## config.mk

```make
export PLATFORM = ihp-sg13g2
export DESIGN_NAME = alu_bist
export DESIGN_NICKNAME = d
export VERILOG_FILES = /design/src/rtl/alu_bist.sv
export SDC_FILE = /design/constraint.sdc
export NUM_CORES = 1
export LEC_CHECK = 0
export ABC_AREA = 1
export ABC_CLOCK_PERIOD_IN_PS = 1200
export BUFFER_PORTS_ARGS = -buffer_cell sg13g2_buf_2
export CAP_MARGIN = 0
export CORE_ASPECT_RATIO = 0.8
export CORE_MARGIN = 20
export CORE_UTILIZATION = 53
export CTS_BUF_LIST = sg13g2_buf_4 sg13g2_buf_8
export DETAILED_ROUTE_END_ITERATION = 12
export GPL_TIMING_DRIVEN = 1
export PLACE_DENSITY = 0.78
export RECOVER_POWER = 100
export SYNTH_ARGS = -nofsm -noshare
export SYNTH_HDL_FRONTEND = slang
export SYNTH_SLANG_ARGS = --single-unit
export TNS_END_PERCENT = 10
```

## constraint.sdc

```tcl
create_clock -name clk -period 1.2 [get_ports clk]
set_input_delay 0.3 -clock clk [delete_from_list [all_inputs] [get_ports clk]]
set_output_delay 0.3 -clock clk [all_outputs]
set_load 0.02 [all_outputs]
```

## src/rtl/alu_bist.sv

```systemverilog
// alu_bist: exhaustive self-test of the 4-bit ALU over all {opcode, in1, in2} vectors
module alu_bist #(
  parameter int SETTLE = 1
) (
  input  logic        clk,
  input  logic        rst_n,
  input  logic        start,
  output logic [3:0]  alu_in1,
  output logic [3:0]  alu_in2,
  output logic [1:0]  alu_opcode,
  input  logic [3:0]  alu_out,
  input  logic        alu_error,
  output logic        busy,
  output logic        done,
  output logic        pass,
  output logic [10:0] fail_count,
  output logic [9:0]  first_fail_vec,
  output logic        first_fail_valid
);
  localparam int HW = SETTLE > 1 ? $clog2(SETTLE) : 1;
  typedef enum logic [1:0] {S_IDLE, S_RUN, S_FIN} state_t;
  state_t state;
  logic [9:0] idx;
  logic [HW-1:0] hold;
  logic drive;
  logic chk, chk_last, chk_err, chk_eerr;
  logic [9:0] chk_vec;
  logic [3:0] chk_out, chk_r;
  logic [3:0] a, b, sum, dif, ref_r;
  logic ref_e, hold_last, mismatch;
  assign alu_opcode = idx[9:8];
  assign alu_in1 = idx[7:4];
  assign alu_in2 = idx[3:0];
  assign a = idx[7:4];
  assign b = idx[3:0];
  assign sum = a + b;
  assign dif = a - b;
  assign hold_last = hold == HW'(SETTLE - 1);
  assign mismatch = chk && (chk_r != chk_out || chk_eerr != chk_err);
  always_comb begin
    ref_r = idx[9] ? (idx[8] ? a ^ b : ~(a & b)) : (idx[8] ? dif : sum);
    ref_e = idx[9] ? 1'b0 :
            idx[8] ? (a[3] != b[3]) && (dif[3] != a[3]) :
                     (a[3] == b[3]) && (sum[3] != a[3]);
  end
  always_ff @(posedge clk or negedge rst_n) begin
    if (!rst_n) begin
      state <= S_IDLE;
      idx <= '0;
      hold <= '0;
      drive <= 1'b0;
      chk <= 1'b0;
      chk_last <= 1'b0;
      chk_err <= 1'b0;
      chk_eerr <= 1'b0;
      chk_vec <= '0;
      chk_out <= '0;
      chk_r <= '0;
      busy <= 1'b0;
      done <= 1'b0;
      pass <= 1'b0;
      fail_count <= '0;
      first_fail_vec <= '0;
      first_fail_valid <= 1'b0;
    end else if (state == S_RUN) begin
      chk <= drive && hold_last;
      if (drive && hold_last) begin
        chk_vec <= idx;
        chk_out <= alu_out;
        chk_err <= alu_error;
        chk_r <= ref_r;
        chk_eerr <= ref_e;
        chk_last <= &idx;
        hold <= '0;
        if (&idx) drive <= 1'b0;
        else idx <= idx + 10'd1;
      end else if (drive) begin
        hold <= hold + 1'b1;
      end
      if (mismatch) begin
        fail_count <= fail_count + 11'd1;
        if (!first_fail_valid) begin
          first_fail_vec <= chk_vec;
          first_fail_valid <= 1'b1;
        end
      end
      // last check: fold this cycle's mismatch into the verdict
      if (chk && chk_last) begin
        state <= S_FIN;
        busy <= 1'b0;
        done <= 1'b1;
        pass <= fail_count == 0 && !mismatch;
      end
    end else if (start) begin
      state <= S_RUN;
      idx <= '0;
      hold <= '0;
      drive <= 1'b1;
      chk <= 1'b0;
      chk_last <= 1'b0;
      busy <= 1'b1;
      done <= 1'b0;
      pass <= 1'b0;
      fail_count <= '0;
      first_fail_vec <= '0;
      first_fail_valid <= 1'b0;
    end
  end
endmodule

```

## ihp-sg13g2_excerpts/config.mk

```make
# From ihp-sg13g2/config.mk (excerpt)
# A value set with ?= is a default, which the design's own settings replace.
export DONT_USE_CELLS += \
sg13g2_lgcp_1 \
sg13g2_sighold \
sg13g2_slgcp_1 \
sg13g2_dfrbp_2
export IO_PLACER_V ?= Metal2
export IO_PLACER_H ?= Metal3
export CORE_MARGIN ?= 17.5
export PLACE_DENSITY ?= 0.65
export MIN_ROUTING_LAYER    ?= Metal2
export MAX_ROUTING_LAYER    ?= Metal5
```

## ihp-sg13g2_excerpts/tech.lef

```lef
# From ihp-sg13g2/lef/sg13g2_tech.lef (excerpt)
LAYER Metal1
  TYPE ROUTING ;
  DIRECTION HORIZONTAL ;
  PITCH 0.42 ;
  WIDTH 0.16 ;
END Metal1
LAYER Metal2
  TYPE ROUTING ;
  DIRECTION VERTICAL ;
  PITCH 0.48 ;
  WIDTH 0.20 ;
END Metal2
LAYER Metal3
  TYPE ROUTING ;
  DIRECTION HORIZONTAL ;
  PITCH 0.42 ;
  WIDTH 0.20 ;
END Metal3
LAYER Metal4
  TYPE ROUTING ;
  DIRECTION VERTICAL ;
  PITCH 0.48 ;
  WIDTH 0.20 ;
END Metal4
LAYER Metal5
  TYPE ROUTING ;
  DIRECTION HORIZONTAL ;
  PITCH 0.42 ;
  WIDTH 0.20 ;
END Metal5
# From ihp-sg13g2/lef/sg13g2_stdcell.lef (excerpt)
SITE CoreSite
  CLASS CORE ;
  SIZE 0.48 BY 3.78 ;
END CoreSite
```

## ihp-sg13g2_excerpts/setRC.tcl

```tcl
# From ihp-sg13g2/setRC.tcl (excerpt)
# Resistance in kohm and capacitance in pF, per um of wire. Final timing uses extracted values instead.
set_layer_rc -layer Metal2 -resistance 2.53519E-03 -capacitance 1.69121E-04
set_layer_rc -layer Metal3 -resistance 1.54329E-03 -capacitance 1.82832E-04
set_layer_rc -layer Metal4 -resistance 6.31424E-04 -capacitance 1.66454E-04
set_layer_rc -layer Metal5 -resistance 6.84051E-04 -capacitance 8.57431E-05
set_wire_rc -signal -resistance 2.07259E-03 -capacitance 1.73072E-04
set_wire_rc -clock -resistance 2.48603E-03 -capacitance 1.44812E-04
```

## ihp-sg13g2_excerpts/cells.lib

```liberty
/* Parts of the Liberty data used for synthesis and timing (excerpt, values as in the source).
   Cells: for some kinds of gate, the type with the most instances after synthesis of run 1. It also
   covers part of the worst setup path after synthesis of run 1. Some of that path's arcs have their
   delay table, with only the index points near the path's slews and loads. Other cells, attributes
   and tables are omitted. */
/* ihp-sg13g2/lib/sg13g2_stdcell_typ_1p20V_25C.lib */
library (sg13g2_stdcell_typ_1p20V_25C) {
  delay_model : table_lookup;
  capacitive_load_unit (1,pf);
  leakage_power_unit : "1pW";
  time_unit : "1ns";
  voltage_unit : "1V";
  nom_temperature : 25;
  nom_voltage : 1.2;
  operating_conditions (sg13g2_stdcell_typ_1p20V_25C) {
    process : 1;
    temperature : 25;
    voltage : 1.2;
  }
  lu_table_template (TIMING_DELAY_7x7ds1) {
    variable_1 : input_net_transition;
    variable_2 : total_output_net_capacitance;
  }
  cell (sg13g2_buf_8) {
    area : 23.5872;
    pin (X) {
      direction : "output";
      function : "A";
      timing () {
        related_pin : "A";
        timing_sense : positive_unate;
        timing_type : combinational;
        cell_rise (TIMING_DELAY_7x7ds1) {
          index_1 ("0.0966, 0.174, 0.3294");
          index_2 ("0.001, 0.1872");
          values ( \
            "0.0936785, 0.167695", \
            "0.118276, 0.194256", \
            "0.153844, 0.234287" \
          );
        }
      }
    }
    pin (A) {
      direction : "input";
      capacitance : 0.00856578;
      rise_capacitance : 0.00870885;
      fall_capacitance : 0.00842272;
    }
  }
  cell (sg13g2_dfrbpq_1) {
    area : 48.9888;
    cell_leakage_power : 510.516;
    pin (Q) {
      direction : "output";
      function : "IQ";
      timing () {
        related_pin : "CLK";
        timing_sense : non_unate;
        timing_type : rising_edge;
        cell_rise (TIMING_DELAY_7x7ds1) {
          index_1 ("0.0186, 0.0966");
          index_2 ("0.001, 0.0234, 0.039");
          values ( \
            "0.156312, 0.221556, 0.264872", \
            "0.193883, 0.259702, 0.303134" \
          );
        }
      }
    }
    pin (CLK) {
      direction : "input";
      capacitance : 0.00276968;
      rise_capacitance : 0.00296935;
      fall_capacitance : 0.00253673;
    }
    pin (D) {
      direction : "input";
      capacitance : 0.00141962;
      rise_capacitance : 0.00140953;
      fall_capacitance : 0.00142972;
    }
    pin (RESET_B) {
      direction : "input";
      capacitance : 0.00508666;
      rise_capacitance : 0.00509659;
      fall_capacitance : 0.00507838;
    }
    ff (IQ,IQN) {
      clear : "RESET_B'";
      clocked_on : "CLK";
      next_state : "D";
    }
  }
  cell (sg13g2_inv_1) {
    area : 5.4432;
    cell_leakage_power : 63.0032;
    pin (Y) {
      direction : "output";
      function : "!(A)";
    }
    pin (A) {
      direction : "input";
      capacitance : 0.00286745;
      rise_capacitance : 0.0029192;
      fall_capacitance : 0.00281571;
    }
  }
  cell (sg13g2_nand2_1) {
    area : 7.2576;
    cell_leakage_power : 81.2456;
    pin (Y) {
      direction : "output";
      function : "!(A*B)";
    }
    pin (A) {
      direction : "input";
      capacitance : 0.00288593;
      rise_capacitance : 0.00292764;
      fall_capacitance : 0.00284422;
    }
    pin (B) {
      direction : "input";
      capacitance : 0.00297812;
      rise_capacitance : 0.00309603;
      fall_capacitance : 0.0028602;
    }
  }
  cell (sg13g2_nand2_2) {
    area : 10.8864;
    pin (Y) {
      direction : "output";
      function : "!(A*B)";
      timing () {
        related_pin : "A";
        timing_sense : negative_unate;
        timing_type : combinational;
        cell_fall (TIMING_DELAY_7x7ds1) {
          index_1 ("0.0186, 0.0966");
          index_2 ("0.001, 0.0468");
          values ( \
            "0.027759, 0.128487", \
            "0.0486642, 0.169885" \
          );
        }
      }
    }
    pin (A) {
      direction : "input";
      capacitance : 0.00559162;
      rise_capacitance : 0.00568422;
      fall_capacitance : 0.00549903;
    }
    pin (B) {
      direction : "input";
      capacitance : 0.00571313;
      rise_capacitance : 0.00595231;
      fall_capacitance : 0.00547395;
    }
  }
  cell (sg13g2_nand2b_2) {
    area : 14.5152;
    pin (Y) {
      direction : "output";
      function : "!(!A_N*B)";
      timing () {
        related_pin : "B";
        timing_sense : negative_unate;
        timing_type : combinational;
        cell_rise (TIMING_DELAY_7x7ds1) {
          index_1 ("0.0186, 0.0966");
          index_2 ("0.001, 0.0468");
          values ( \
            "0.0202435, 0.0865096", \
            "0.0386663, 0.129232" \
          );
        }
      }
    }
    pin (A_N) {
      direction : "input";
      capacitance : 0.00219968;
      rise_capacitance : 0.00223209;
      fall_capacitance : 0.00216728;
    }
    pin (B) {
      direction : "input";
      capacitance : 0.00561566;
      rise_capacitance : 0.00570838;
      fall_capacitance : 0.00552294;
    }
  }
  cell (sg13g2_nor2_1) {
    area : 7.2576;
    cell_leakage_power : 82.9235;
    pin (Y) {
      direction : "output";
      function : "!(A+B)";
    }
    pin (A) {
      direction : "input";
      capacitance : 0.00304068;
      rise_capacitance : 0.00301218;
      fall_capacitance : 0.00306918;
    }
    pin (B) {
      direction : "input";
      capacitance : 0.00291906;
      rise_capacitance : 0.00299277;
      fall_capacitance : 0.00284534;
    }
  }
  cell (sg13g2_nor2_2) {
    area : 10.8864;
    pin (Y) {
      direction : "output";
      function : "!(A+B)";
      timing () {
        related_pin : "B";
        timing_sense : negative_unate;
        timing_type : combinational;
        cell_rise (TIMING_DELAY_7x7ds1) {
          index_1 ("0.0186, 0.0966, 0.174, 0.3294");
          index_2 ("0.001, 0.0234");
          values ( \
            "0.0310609, 0.0993172", \
            "0.0515849, 0.133242", \
            "0.062146, 0.161613", \
            "0.0767924, 0.204997" \
          );
        }
      }
    }
    pin (A) {
      direction : "input";
      capacitance : 0.00580332;
      rise_capacitance : 0.0057576;
      fall_capacitance : 0.00584904;
    }
    pin (B) {
      direction : "input";
      capacitance : 0.00560432;
      rise_capacitance : 0.00575112;
      fall_capacitance : 0.00545751;
    }
  }
}
```

The excerpt's cells in the synthesized netlist of run 1
Cells by type
  nand2_1: number 83, area 602.4 um^2
  dfrbpq_1: number 59, area 2890.3 um^2
  inv_1: number 44, area 239.5 um^2
  nor2_1: number 37, area 268.5 um^2
  nor2_2: number 5, area 54.4 um^2
  nand2_2: number 4, area 43.5 um^2
  nand2b_2: number 2, area 29.0 um^2
  buf_8: number 1, area 23.6 um^2
  other types (21): number 122, area 1213.8 um^2
  total: number 357, area 5365.1 um^2

Worst setup path after synthesis of run 1, arc by arc
No wires, ideal clock.
Start of the path
  path type: reg-to-reg
  launch clock arrival: 0.0000 ns
Arcs
  dfrbpq_1: pins CLK to Q, edges rise to rise, input slew 0.0000 ns, load capacitance 0.0287 pF, cell delay 0.2272 ns
  buf_8: pins A to X, edges rise to rise, input slew 0.1244 ns, load capacitance 0.0267 pF, cell delay 0.1128 ns
  nand3_1: pins A to Y, edges rise to fall, input slew 0.0316 ns, load capacitance 0.0083 pF, cell delay 0.0930 ns
  nor2_2: pins B to Y, edges fall to rise, input slew 0.1082 ns, load capacitance 0.0117 pF, cell delay 0.0934 ns
  nand2_2: pins A to Y, edges rise to fall, input slew 0.0795 ns, load capacitance 0.0083 pF, cell delay 0.0626 ns
  nor2_2: pins B to Y, edges fall to rise, input slew 0.0542 ns, load capacitance 0.0124 pF, cell delay 0.0782 ns
  nand3_1: pins A to Y, edges rise to fall, input slew 0.0737 ns, load capacitance 0.0166 pF, cell delay 0.1625 ns
  nor2_2: pins B to Y, edges fall to rise, input slew 0.1705 ns, load capacitance 0.0116 pF, cell delay 0.1085 ns
  nand2_2: pins A to Y, edges rise to fall, input slew 0.0903 ns, load capacitance 0.0087 pF, cell delay 0.0670 ns
  nand2b_2: pins B to Y, edges fall to rise, input slew 0.0504 ns, load capacitance 0.0264 pF, cell delay 0.0699 ns
  nand2_1: pins A to Y, edges rise to fall, input slew 0.0722 ns, load capacitance 0.0055 pF, cell delay 0.0674 ns
  nand2b_2: pins B to Y, edges fall to rise, input slew 0.0616 ns, load capacitance 0.0014 pF, cell delay 0.0311 ns
At the end point
  arrival time: 1.1737 ns
  data required time: 1.0833 ns
  setup slack: -0.0904 ns

==> reports/qor.csv, run 1 <==
metric;value;unit
outcome;finished, violations left;
failing checks;fanout limit, setup timing;
placed instance count;440;
worst-path maximum fanout;4;
final worst slack;-52.6;ps
Post-layout nets;478;
Placer Congestion;0.490;
max incr delay on CP;190;ps
CP Capture Type;register;
register area share after synthesis;53.9;%
clock power share;24.6;%
CP required;1410;ps
Fin. Hold Viols;0;
RSZ-0062 raised after global routing;yes;
internal power;4.97;mW
chip height;130;um
clock slew at reported path FFs;30;ps
xor and xnor area share after synthesis;1.08;%
die area;19800;um2
Starting Density;54.9;%
Slew headroom;89.8;%
Clk Latency, worst-skew pair;330;ps
Synth Area per Inst;15.0;um2
power per standard cell area;1010;nW/um2
Setup Viol. Count Final;9;
Post-DP HPWL;7790;um
share of cells above drive strength 1;15.3;%
Rows;23;
combinational family with the most area after synthesis;simple AND/OR/NAND/NOR gates;
peak supply drop;0.0136;V
Worst Hold Class;primary input to register;
Most used DFF post-synth;dfrbpq_1;
YS warnings;1;
largest net degree at the start of global routing;17;
initial antenna violation count;0;
type of origin of the critical path;register;
TritonCTS Sinks;59;
Arr. time, crit path;1460;ps
die width;152;um
vias in the first global route;2702;
fmax;0.798;GHz
vias per cell;5.56;
Top delay family on crit path;simple AND/OR/NAND/NOR gates;
final cell count without fillers;483;
WL/cell;21.5;um
Slowest-stage cell, CP;dfrbpq_2;
global routing's busiest layer;Metal2;
sequential share of power;52.1;%
gr usage total;7.09;%
crit-path cells;nand3_1 > nor2_2 > nand2_2 > nor2_2 > nand3_1 > buf_1 > nor2_2 > nand2_2 > nand2b_2 > buf_8 > nand2_2 > nand2b_2;
simple-gate share of the synthesized area;28.7;%
post-synthesis mux area share;1.69;%
antenna-violating nets left;0;
Hold Buf Count CTS;0;
CTS max path bufs;2;
Buf+Inv Stages, Crit Path;2;
fin crit period;1250;ps
switching part of the total;26.4;%
GRT overflow;0;
H-tree levels;4;
# port buffers;42;
Syn Nets;365;
Leak;231;nW
Sw Pwr;1.78;mW
complex-gate fraction of the synthesized area;8.66;%
WS Path Type;register to register;
Starting DRT DRC Count;183;
Antenna Cells;0;
Fill cells;498;
synthesized instance count;357;
count of max-cap constraint violations;0;
DRC violations left;0;
period utilization;104;%
combinational fraction of design power;23.3;%
Yosys cell types;29;
DRT Pass-1 Iters;4;
most frequent cells in the layout;79 x buf_1, 70 x nand2_1, 59 x inv_1;
flops & latches, synth;59;
tap cells;0;
GRT Metal4 Usage;0.0456;%
cts bufs inserted;17;
total number of vias;2684;
Final Skew;7.50;ps
synthesized cell area;5370;um2
Worst Max-Slew Pin Slew;256;ps
core area;9770;um2
final max-slew violation count;0;
Clock Root Buffer;buf_4;
synth-to-layout area growth;24.0;%
pins over their fanout limit;1;
Metal2 Track Usage GR;17.2;%
setup TNS;-408;ps
first-pass GRT wire length;16200;um
final WL;10400;um
io pins;43;
GR Layer Usage Metal3;11.8;%
CTS tree;built;
commonest non-fill, non-tap cell in the layout;buf_1;
==> registers in the layout (all words and copies together) (netlist names), 4 cells and up <==
| register | count |
|---|---|
| fail_count | 11 |
| idx | 10 |
| chk_r | 4 |
| chk_out | 4 |
| chk_vec | 10 |
| first_fail_vec | 10 |
==> power groups by stage <==
stage          Combinational, mW  Clock, mW  Sequential (mW)
2_1_floorplan              0.826          0             3.70
3_3_place_gp                1.54          0             3.53
3_5_place_dp                1.56          0             3.55
4_1_cts                     1.58       1.68             3.52
5_1_grt                     1.76       1.77             3.56
6_report                    1.57       1.66             3.52
==> metrics by stage <==
step,hold slack (ps),total power [mW],setup slack (ps),util (%),cell area [um2]
2_1_floorplan,266,4.53,-43.9,-,5370
3_3_place_gp,280,5.07,4.11,62.3,6080
3_5_place_dp,285,5.11,-22.0,62.3,6080
4_1_cts,150,6.79,-11.3,67.3,6570
5_1_grt,125,7.08,-151,68.1,6650
6_report,160,6.75,-52.6,68.1,6650
==> logic make-up (layout without fill, tap and decap cells) <==
| group | Yosys count | count (layout) |
|---|---|---|
| DFF | 59 | 59 |
| and+or+nand+nor | 187 | 187 |
| xor gates and xnor gates | 4 | 4 |
| muxes | 5 | 5 |
| buffers and inverters | 53 | 179 |
| AOI/OAI and AO/OA | 49 | 49 |
==> routing by layer <==
metal	share of wire, %	vias up	wire, um
Metal1	-	1443	-
Metal2	53	1181	5540
Metal3	44	60	4530
Metal4	3.0	0	308
Metal5	0	-	0
==> final timing paths <==
kind / from / slack [ps] / cells after the start / endpoint
setup / recovery: idx[0] / -50 / 12 / idx[0]
hold / removal: alu_out[3] / 160 / 2 / chk_out[3]
setup reg to reg: idx[0] / -50 / 12 / idx[0]
hold reg to reg: hold / 290 / 2 / hold
max in group asynchronous: rst_n / 420 / 3 / chk_vec[3]
min in group asynchronous: rst_n / 250 / 1 / fail_count[4]
==> what timing repair did <==
action / 4_1_cts / 5_1_grt
gates resized for setup: 2 / 21
setup buffers: 1 / 10
endpoints found under the setup margin: 13 / 35
pin swaps: 3 / 8
==> cell usage after synthesis (5+ instances only) <==
cell | number | area [um2]
buf_1 | 5 | 36.3
inv_1 | 44 | 240
nor3_1 | 9 | 81.6
a21oi_1 | 12 | 109
mux2_1 | 5 | 90.7
dfrbpq_1 | 59 | 2890
nor2_1 | 37 | 269
nand3_1 | 28 | 254
nor2_2 | 5 | 54.4
o21ai_1 | 31 | 281
nand2_1 | 83 | 602
nand2b_1 | 6 | 54.4
==> cell type report <==
class / instances / area [um2] / area share (%)
repair buffers: 101 / 816 / 12.3
clock buffers: 17 / 392 / 5.89
flip-flops and latches: 59 / 2900 / 43.6
multi-input cells: 245 / 2210 / 33.2
clock inverters: 15 / 81.6 / 1.23
inverters: 46 / 254 / 3.82
==> worst reg2reg max path: cells and delay by family (launching register included) <==
kind | cells | stage delay (ps)
flops | 1 | 190
simple gates | 10 | 740
buf+inv | 2 | 190
Power figures use the tool's default switching activity.
==> run 2, diff against run 1 <==
ABC_AREA = unset   (was 1)
CORE_ASPECT_RATIO = 1.75   (was 0.8)
PLACE_DENSITY = 0.81   (was 0.78)
==> run 2 against run 1 <==
The run still ends with fanout limit, setup timing unresolved. Worst setup slack better by 32 ps. Critical endpoint is now chk_r[2]. Hold slack got worse by 6.1 ps. Clock power fell by 3%. Sequential share of layout area down 3.0 points. Cell count is 0.21% higher. Synthesized area rose by 7.6%. Clock skew decreased by 1.7 ps. Synthesized cell count fell by 1.1%. Largest power group unchanged. Wire length rose by 8.4%. Die area rose by 6.8%. Design area up 8.0%. Critical path type unchanged. Register-to-register slack gained 30 ps.
==> reports/qor.csv, run 2 <==
metric;value;unit;change
final max-slew violation count;0;;unchanged
Synth Area per Inst;16.4;um2;+8.8%
Worst Hold Class;primary input to register;;
synthesized instance count;353;;-1.1%
flops & latches, synth;59;;unchanged
synth top area cells;dfrbpq_1 50%, o21ai_1 8.2%, nand2_1 6.8%;;
Post-layout nets;481;;+0.63%
number of flip-flops in the largest register;11;;unchanged
CTS max path bufs;2;;unchanged
worst r2r src;idx[4];;
total number of vias;2968;;+11%
synthesized cell area;5770;um2;+7.6%
R2R depth;6;;-6
GRT overflow;0;;unchanged
largest net degree at the start of global routing;17;;unchanged
YS warnings;1;;unchanged
die area;21200;um2;+6.8%
commonest cells in the netlist;59 x dfrbpq_1, 54 x nand2_1, 52 x o21ai_1;;
Buf+Inv Stages, Crit Path;0;;-2
CP required;1410;ps;about the same
Yosys top cell by area;dfrbpq_1;;
tap cells;0;;unchanged
initial antenna violation count;0;;unchanged
fin crit period;1220;ps;-32.5 ps
antenna-violating nets left;0;;unchanged
setup slack at placement;-7.71;ps;+14.3 ps
Rows;35;;+52%
crit-path cells;and2_1 > mux2_1 > a221oi_1 > mux2_1 > a221oi_1 > a21o_1;;
TritonCTS Sinks;59;;unchanged
RSZ-0062 raised after global routing;yes;;
area fraction of the dominant cell type after synthesis;50.1;%;-3.8 points
DRT Pass-1 Iters;4;;unchanged
clock slew at reported path FFs;30;ps;about the same
Arr. time, crit path;1430;ps;-30 ps
vias per cell;6.13;;+10%
die width;119;um;-22%
Final Core Density;69.0;%;+0.87 points
Setup Viol. Count Final;1;;-8
Post-DP HPWL;8770;um;+13%
Slowest-stage cell, CP;dfrbpq_2;;
Yosys cell types;32;;+10%
CP Depth;6;;-6
core area;10400;um2;+6.7%
Starting DRT DRC Count;195;;+6.6%
worst hold path depth;2;;unchanged
gr usage total;7.47;%;+0.39 points
Placer Congestion;0.487;;-0.69%
Starting Density;55.4;%;+0.49 points
count leader, synth;dfrbpq_1;;
cts bufs inserted;17;;unchanged
pins over their fanout limit;1;;unchanged
FF-to-FF setup slack;-20;ps;+30 ps
synth-to-layout area growth;24.4;%;
Most used DFF post-synth;dfrbpq_1;;
most frequent cells in the layout;59 x buf_1, 56 x buf_2, 54 x nand2_1;;
WL/cell;23.2;um;+8.1%
CP endpoint;chk_r[2];;
Fin. Hold Viols;0;;unchanged
period utilization;102;%;-2.7 points
first-pass GRT wire length;17700;um;+9.0%
Leak;250;nW;+8.0%
Syn Nets;361;;-1.1%
worst r2r dst;chk_r[2];;
Hold Slack;154;ps;-6.14 ps
power per standard cell area;961;nW/um2;-5.3%
peak supply drop;0.00677;V;-50%
# port buffers;42;;unchanged
outcome;finished, violations left;;
Clk Latency, worst-skew pair;330;ps;about the same
fmax;0.820;GHz;+2.7%
H-tree levels;4;;unchanged
WS Path Type;register to register;;
share of cells above drive strength 1;22.1;%;+6.8 points
CTS tree;built;;
failing checks;fanout limit, setup timing;;
DRC violations left;0;;unchanged
commonest non-fill, non-tap cell in the layout;buf_1;;
chip height;178;um;+37%
count of max-cap constraint violations;0;;unchanged
io pins;43;;unchanged
CP Capture Type;register;;
Antenna Cells;0;;unchanged
critical path launch point;idx[4];;
Final Skew;5.76;ps;-1.74 ps
Slew headroom;91.0;%;+1.2 points
register area share after synthesis;50.1;%;-3.8 points
worst-path maximum fanout;8;;+4
Top delay family on crit path;compound AO/OA/AOI/OAI gates;;
final worst slack;-20.1;ps;+32.5 ps
Reg with most FFs;fail_count;;
type of origin of the critical path;register;;
final WL;11200;um;+8.4%
max incr delay on CP;220;ps;+30 ps
Clock Root Buffer;buf_4;;
vias in the first global route;2776;;+2.7%
Worst Max-Slew Pin Slew;225;ps;-30.8 ps
## run 2: cell types whose count changed in the layout (fill, tap and decap cells not counted), sizes merged, moves of 5 or more
cell / before / now
nand3: 28 / 14
nand4: 2 / 10
nor2: 42 / 15
xor2: 2 / 10
inv: 61 / 28
o21ai: 31 / 52
nand2: 87 / 54
mux2: 5 / 18
and4: 0 / 5
buf: 118 / 143
and2: 0 / 11
## run 2: kinds of logic after synthesis
family,Yosys count,synth area share (%)
xor+xnor,14,3.52
buf+inv,40,5.31
flops,59,50.1
simple gates,141,21.6
mux,18,5.66
compound gates,81,13.8
## run 2: final cells by class
type                       count  area [um2]
multi-input combinational    254        2600
sequential                    59        2910
inverter                      15        83.5
clock buffer                  17         392
timing repair buffer         126        1120
clock inverter                13        70.8
fill                         506        3230
## run 2: metal layers
layer   vias up  GRT usage, %  routed length, um
Metal5        -             0                  0
Metal4        0         0.205                802
Metal3      113          9.43               4090
Metal2     1327          22.0               6350
Metal1     1528             -                  -
## run 2: through the flow
step	power [mW]	TNS [ps]	cell area, um2	std cells
floorplan	4.57	-351	5810	353
global placement	5.16	0	6570	448
detailed placement	5.22	-24.5	6570	448
CTS	6.87	-29.1	7060	478
global route	7.23	-947	7190	484
finish	6.90	-20.1	7190	484
## run 2: worst min-delay path by stage
stage | from | slack [ps] | to
2_1_floorplan | chk_vec[0] | 260 | first_fail_vec[0]
3_3_place_gp | chk_vec[6] | 270 | first_fail_vec[6]
3_5_place_dp | chk_vec[6] | 280 | chk_vec[6]
4_1_cts | start | 140 | done
5_1_grt | alu_out[3] | 130 | chk_out[3]
6_report | start | 150 | done
## run 2: worst reg2reg max path, stage delays in order (launching register included)
cell and delay (ps):
dfrbpq_2 220, and2_1 110, mux2_1 120, a221oi_1 200, mux2_1 210, a221oi_1 160
a21o_1 100
## run 2: timing repair
item                       4_1_cts  5_1_grt
pin swaps                        0        7
setup endpoints to repair       11       35
hold buffers                     0        0
setup buffers                    0        6
resized for setup                9       29
cloned                           0        0
## run 2: power by group
part	switching (mW)	total, mW	internal, mW
Clock	0.576	1.61	1.03
Sequential	0.179	3.45	3.27
Combinational	1.04	1.85	0.807
==> run 3, diff against run 2 <==
SKIP_LAST_GASP = 1   (was unset)
==> run 3 against run 2 <==
The flow still finishes with violations (fanout limit, setup timing). Wire length is 1.1% lower. Power is 0.82% lower. Worst setup slack worse by 1.4 ps.
==> reports/qor.csv, run 3 (same netlist as run 2, synthesis figures left out) <==
metric;value;unit;change
total number of vias;2952;;-0.54%
H-tree levels;4;;unchanged
share of cells above drive strength 1;19.0;%;-3.1 points
final WL;11100;um;-1.1%
gr usage total;7.47;%;unchanged
die area;21200;um2;unchanged
Buf+Inv Stages, Crit Path;3;;+3
cts bufs inserted;17;;unchanged
Setup Viol. Count Final;5;;+4
Slowest-stage cell, CP;dfrbpq_2;;
Antenna Cells;0;;unchanged
io pins;43;;unchanged
Clk Latency, worst-skew pair;320;ps;about the same
crit-path cells;buf_1 > buf_1 > buf_2;;
DRC violations left;0;;unchanged
TritonCTS Sinks;59;;unchanged
fmax;0.819;GHz;-0.11%
Post-layout nets;482;;+0.21%
first-pass GRT wire length;17700;um;about the same
Clock Root Buffer;buf_4;;
Rows;35;;unchanged
Reg area;2910;um2;about the same
pins over their fanout limit;1;;unchanged
CP dominant cell by count;buf_1;;
Fin. Hold Viols;0;;unchanged
Arr. time, crit path;920;ps;-510 ps
CP Capture Type;primary output;;
RSZ-0062 raised after global routing;yes;;
Worst Max-Slew Pin Slew;232;ps;+7.47 ps
final max-slew violation count;0;;unchanged
Worst Hold Class;primary input to register;;
type of origin of the critical path;register;;
vias in the first global route;2776;;unchanged
synth-to-layout area growth;23.1;%;
clock slew at reported path FFs;30;ps;about the same
die width;119;um;unchanged
max incr delay on CP;190;ps;-30 ps
CP required;900;ps;-510 ps
fin crit period;1220;ps;+1.36 ps
Starting Density;55.4;%;unchanged
design area;7110;um2;-1.1%
tap cells;0;;unchanged
DRT Pass-1 Iters;4;;unchanged
Final Skew;6.67;ps;+0.913 ps
Leak;251;nW;+0.56%
core area;10400;um2;unchanged
final worst slack;-21.4;ps;-1.36 ps
peak supply drop;0.00898;V;+33%
# port buffers;42;;unchanged
Fill cells;514;;+1.6%
Hold Slack;156;ps;+1.69 ps
period utilization;102;%;+0.11 points
worst-path maximum fanout;8;;unchanged
Reg with most FFs;fail_count;;
chip height;178;um;unchanged
Placed Area;6570;um2;unchanged
Starting DRT DRC Count;252;;+29%
failing checks;fanout limit, setup timing;;
WS Path Type;register to primary output;;
most frequent cells in the layout;69 x buf_1, 55 x buf_2, 54 x nand2_1;;
vias per cell;6.09;;-0.74%
power per standard cell area;963;nW/um2;+0.30%
Post-DP HPWL;8770;um;unchanged
CTS tree;built;;
GRT overflow;0;;unchanged
WL/cell;22.9;um;-1.4%
count of max-cap constraint violations;0;;unchanged
outcome;finished, violations left;;
Top delay family on crit path;buffers and inverters;;
number of flip-flops in the largest register;11;;unchanged
Design Power;6.85;mW;-0.82%
Slew headroom;90.7;%;-0.30 points
area of the multi-input gates;2590;um2;-0.56%
commonest non-fill, non-tap cell in the layout;buf_1;;
largest net degree at the start of global routing;17;;unchanged
CTS max path bufs;2;;unchanged
antenna-violating nets left;0;;unchanged
Placer Congestion;0.487;;unchanged
initial antenna violation count;0;;unchanged
run 3: cell count changes in the layout (fill, tap and decap cells not counted), sizes merged:
cell and delta:
buf +1
run 3: timing repair:
action                     CTS  global route
pin swaps                    0             4
setup endpoints to repair   11            40
hold buffers                 0             0
gates resized for setup      2            11
setup buffers                0             7
run 3: per-layer routing:
layer,share of wire [%],routed length [um],global-route usage (%)
Metal2,57,6380,22.0
Metal3,36,4020,9.41
Metal4,6.4,716,0.205
Metal5,0,0,0
run 3: worst register-to-register path: cells and delay by family (launching register included):
kind            cells  stage delay (ps)
simple gates        3              270
compound gates      3              370
buf+inv             2              240
flops               1              210
run 3: final timing paths:
kind	cells after the start	from	slack, ps	end
max	3	idx[3]	-20	alu_in2[3]
min	2	start	160	done
max reg2reg	8	idx[5]	-20	chk_r[3]
min reg2reg	2	chk_vec[2]	280	first_fail_vec[2]
max in group asynchronous	3	rst_n	420	first_fail_vec[0]
min in group asynchronous	1	rst_n	270	idx[7]
run 3: final cells by class:
type                            count  area share (%)
Clock inverter                     13           0.996
Sequential cell                    59            41.0
Inverter                           15            1.15
Timing Repair Buffer              127            14.9
Clock buffer                       17            5.52
Multi-Input combinational cell    254            36.4
run 3: where the power goes:
group / switching, mW / total [mW] / internal (mW)
combinational: 1.03 / 1.80 / 0.769
sequential: 0.174 / 3.44 / 3.27
clock: 0.575 / 1.61 / 1.03
run 3: through the flow:
stage,cells,worst slack [ps],util [%],TNS [ps]
after floorplan,353,-44.3,-,-351
after global placement,448,0.645,63.1,0
after detailed placement,448,-7.71,63.1,-24.5
after CTS,478,-59.7,67.6,-202
after global routing,485,-128,68.2,-1950
final,485,-21.4,68.2,-90.2
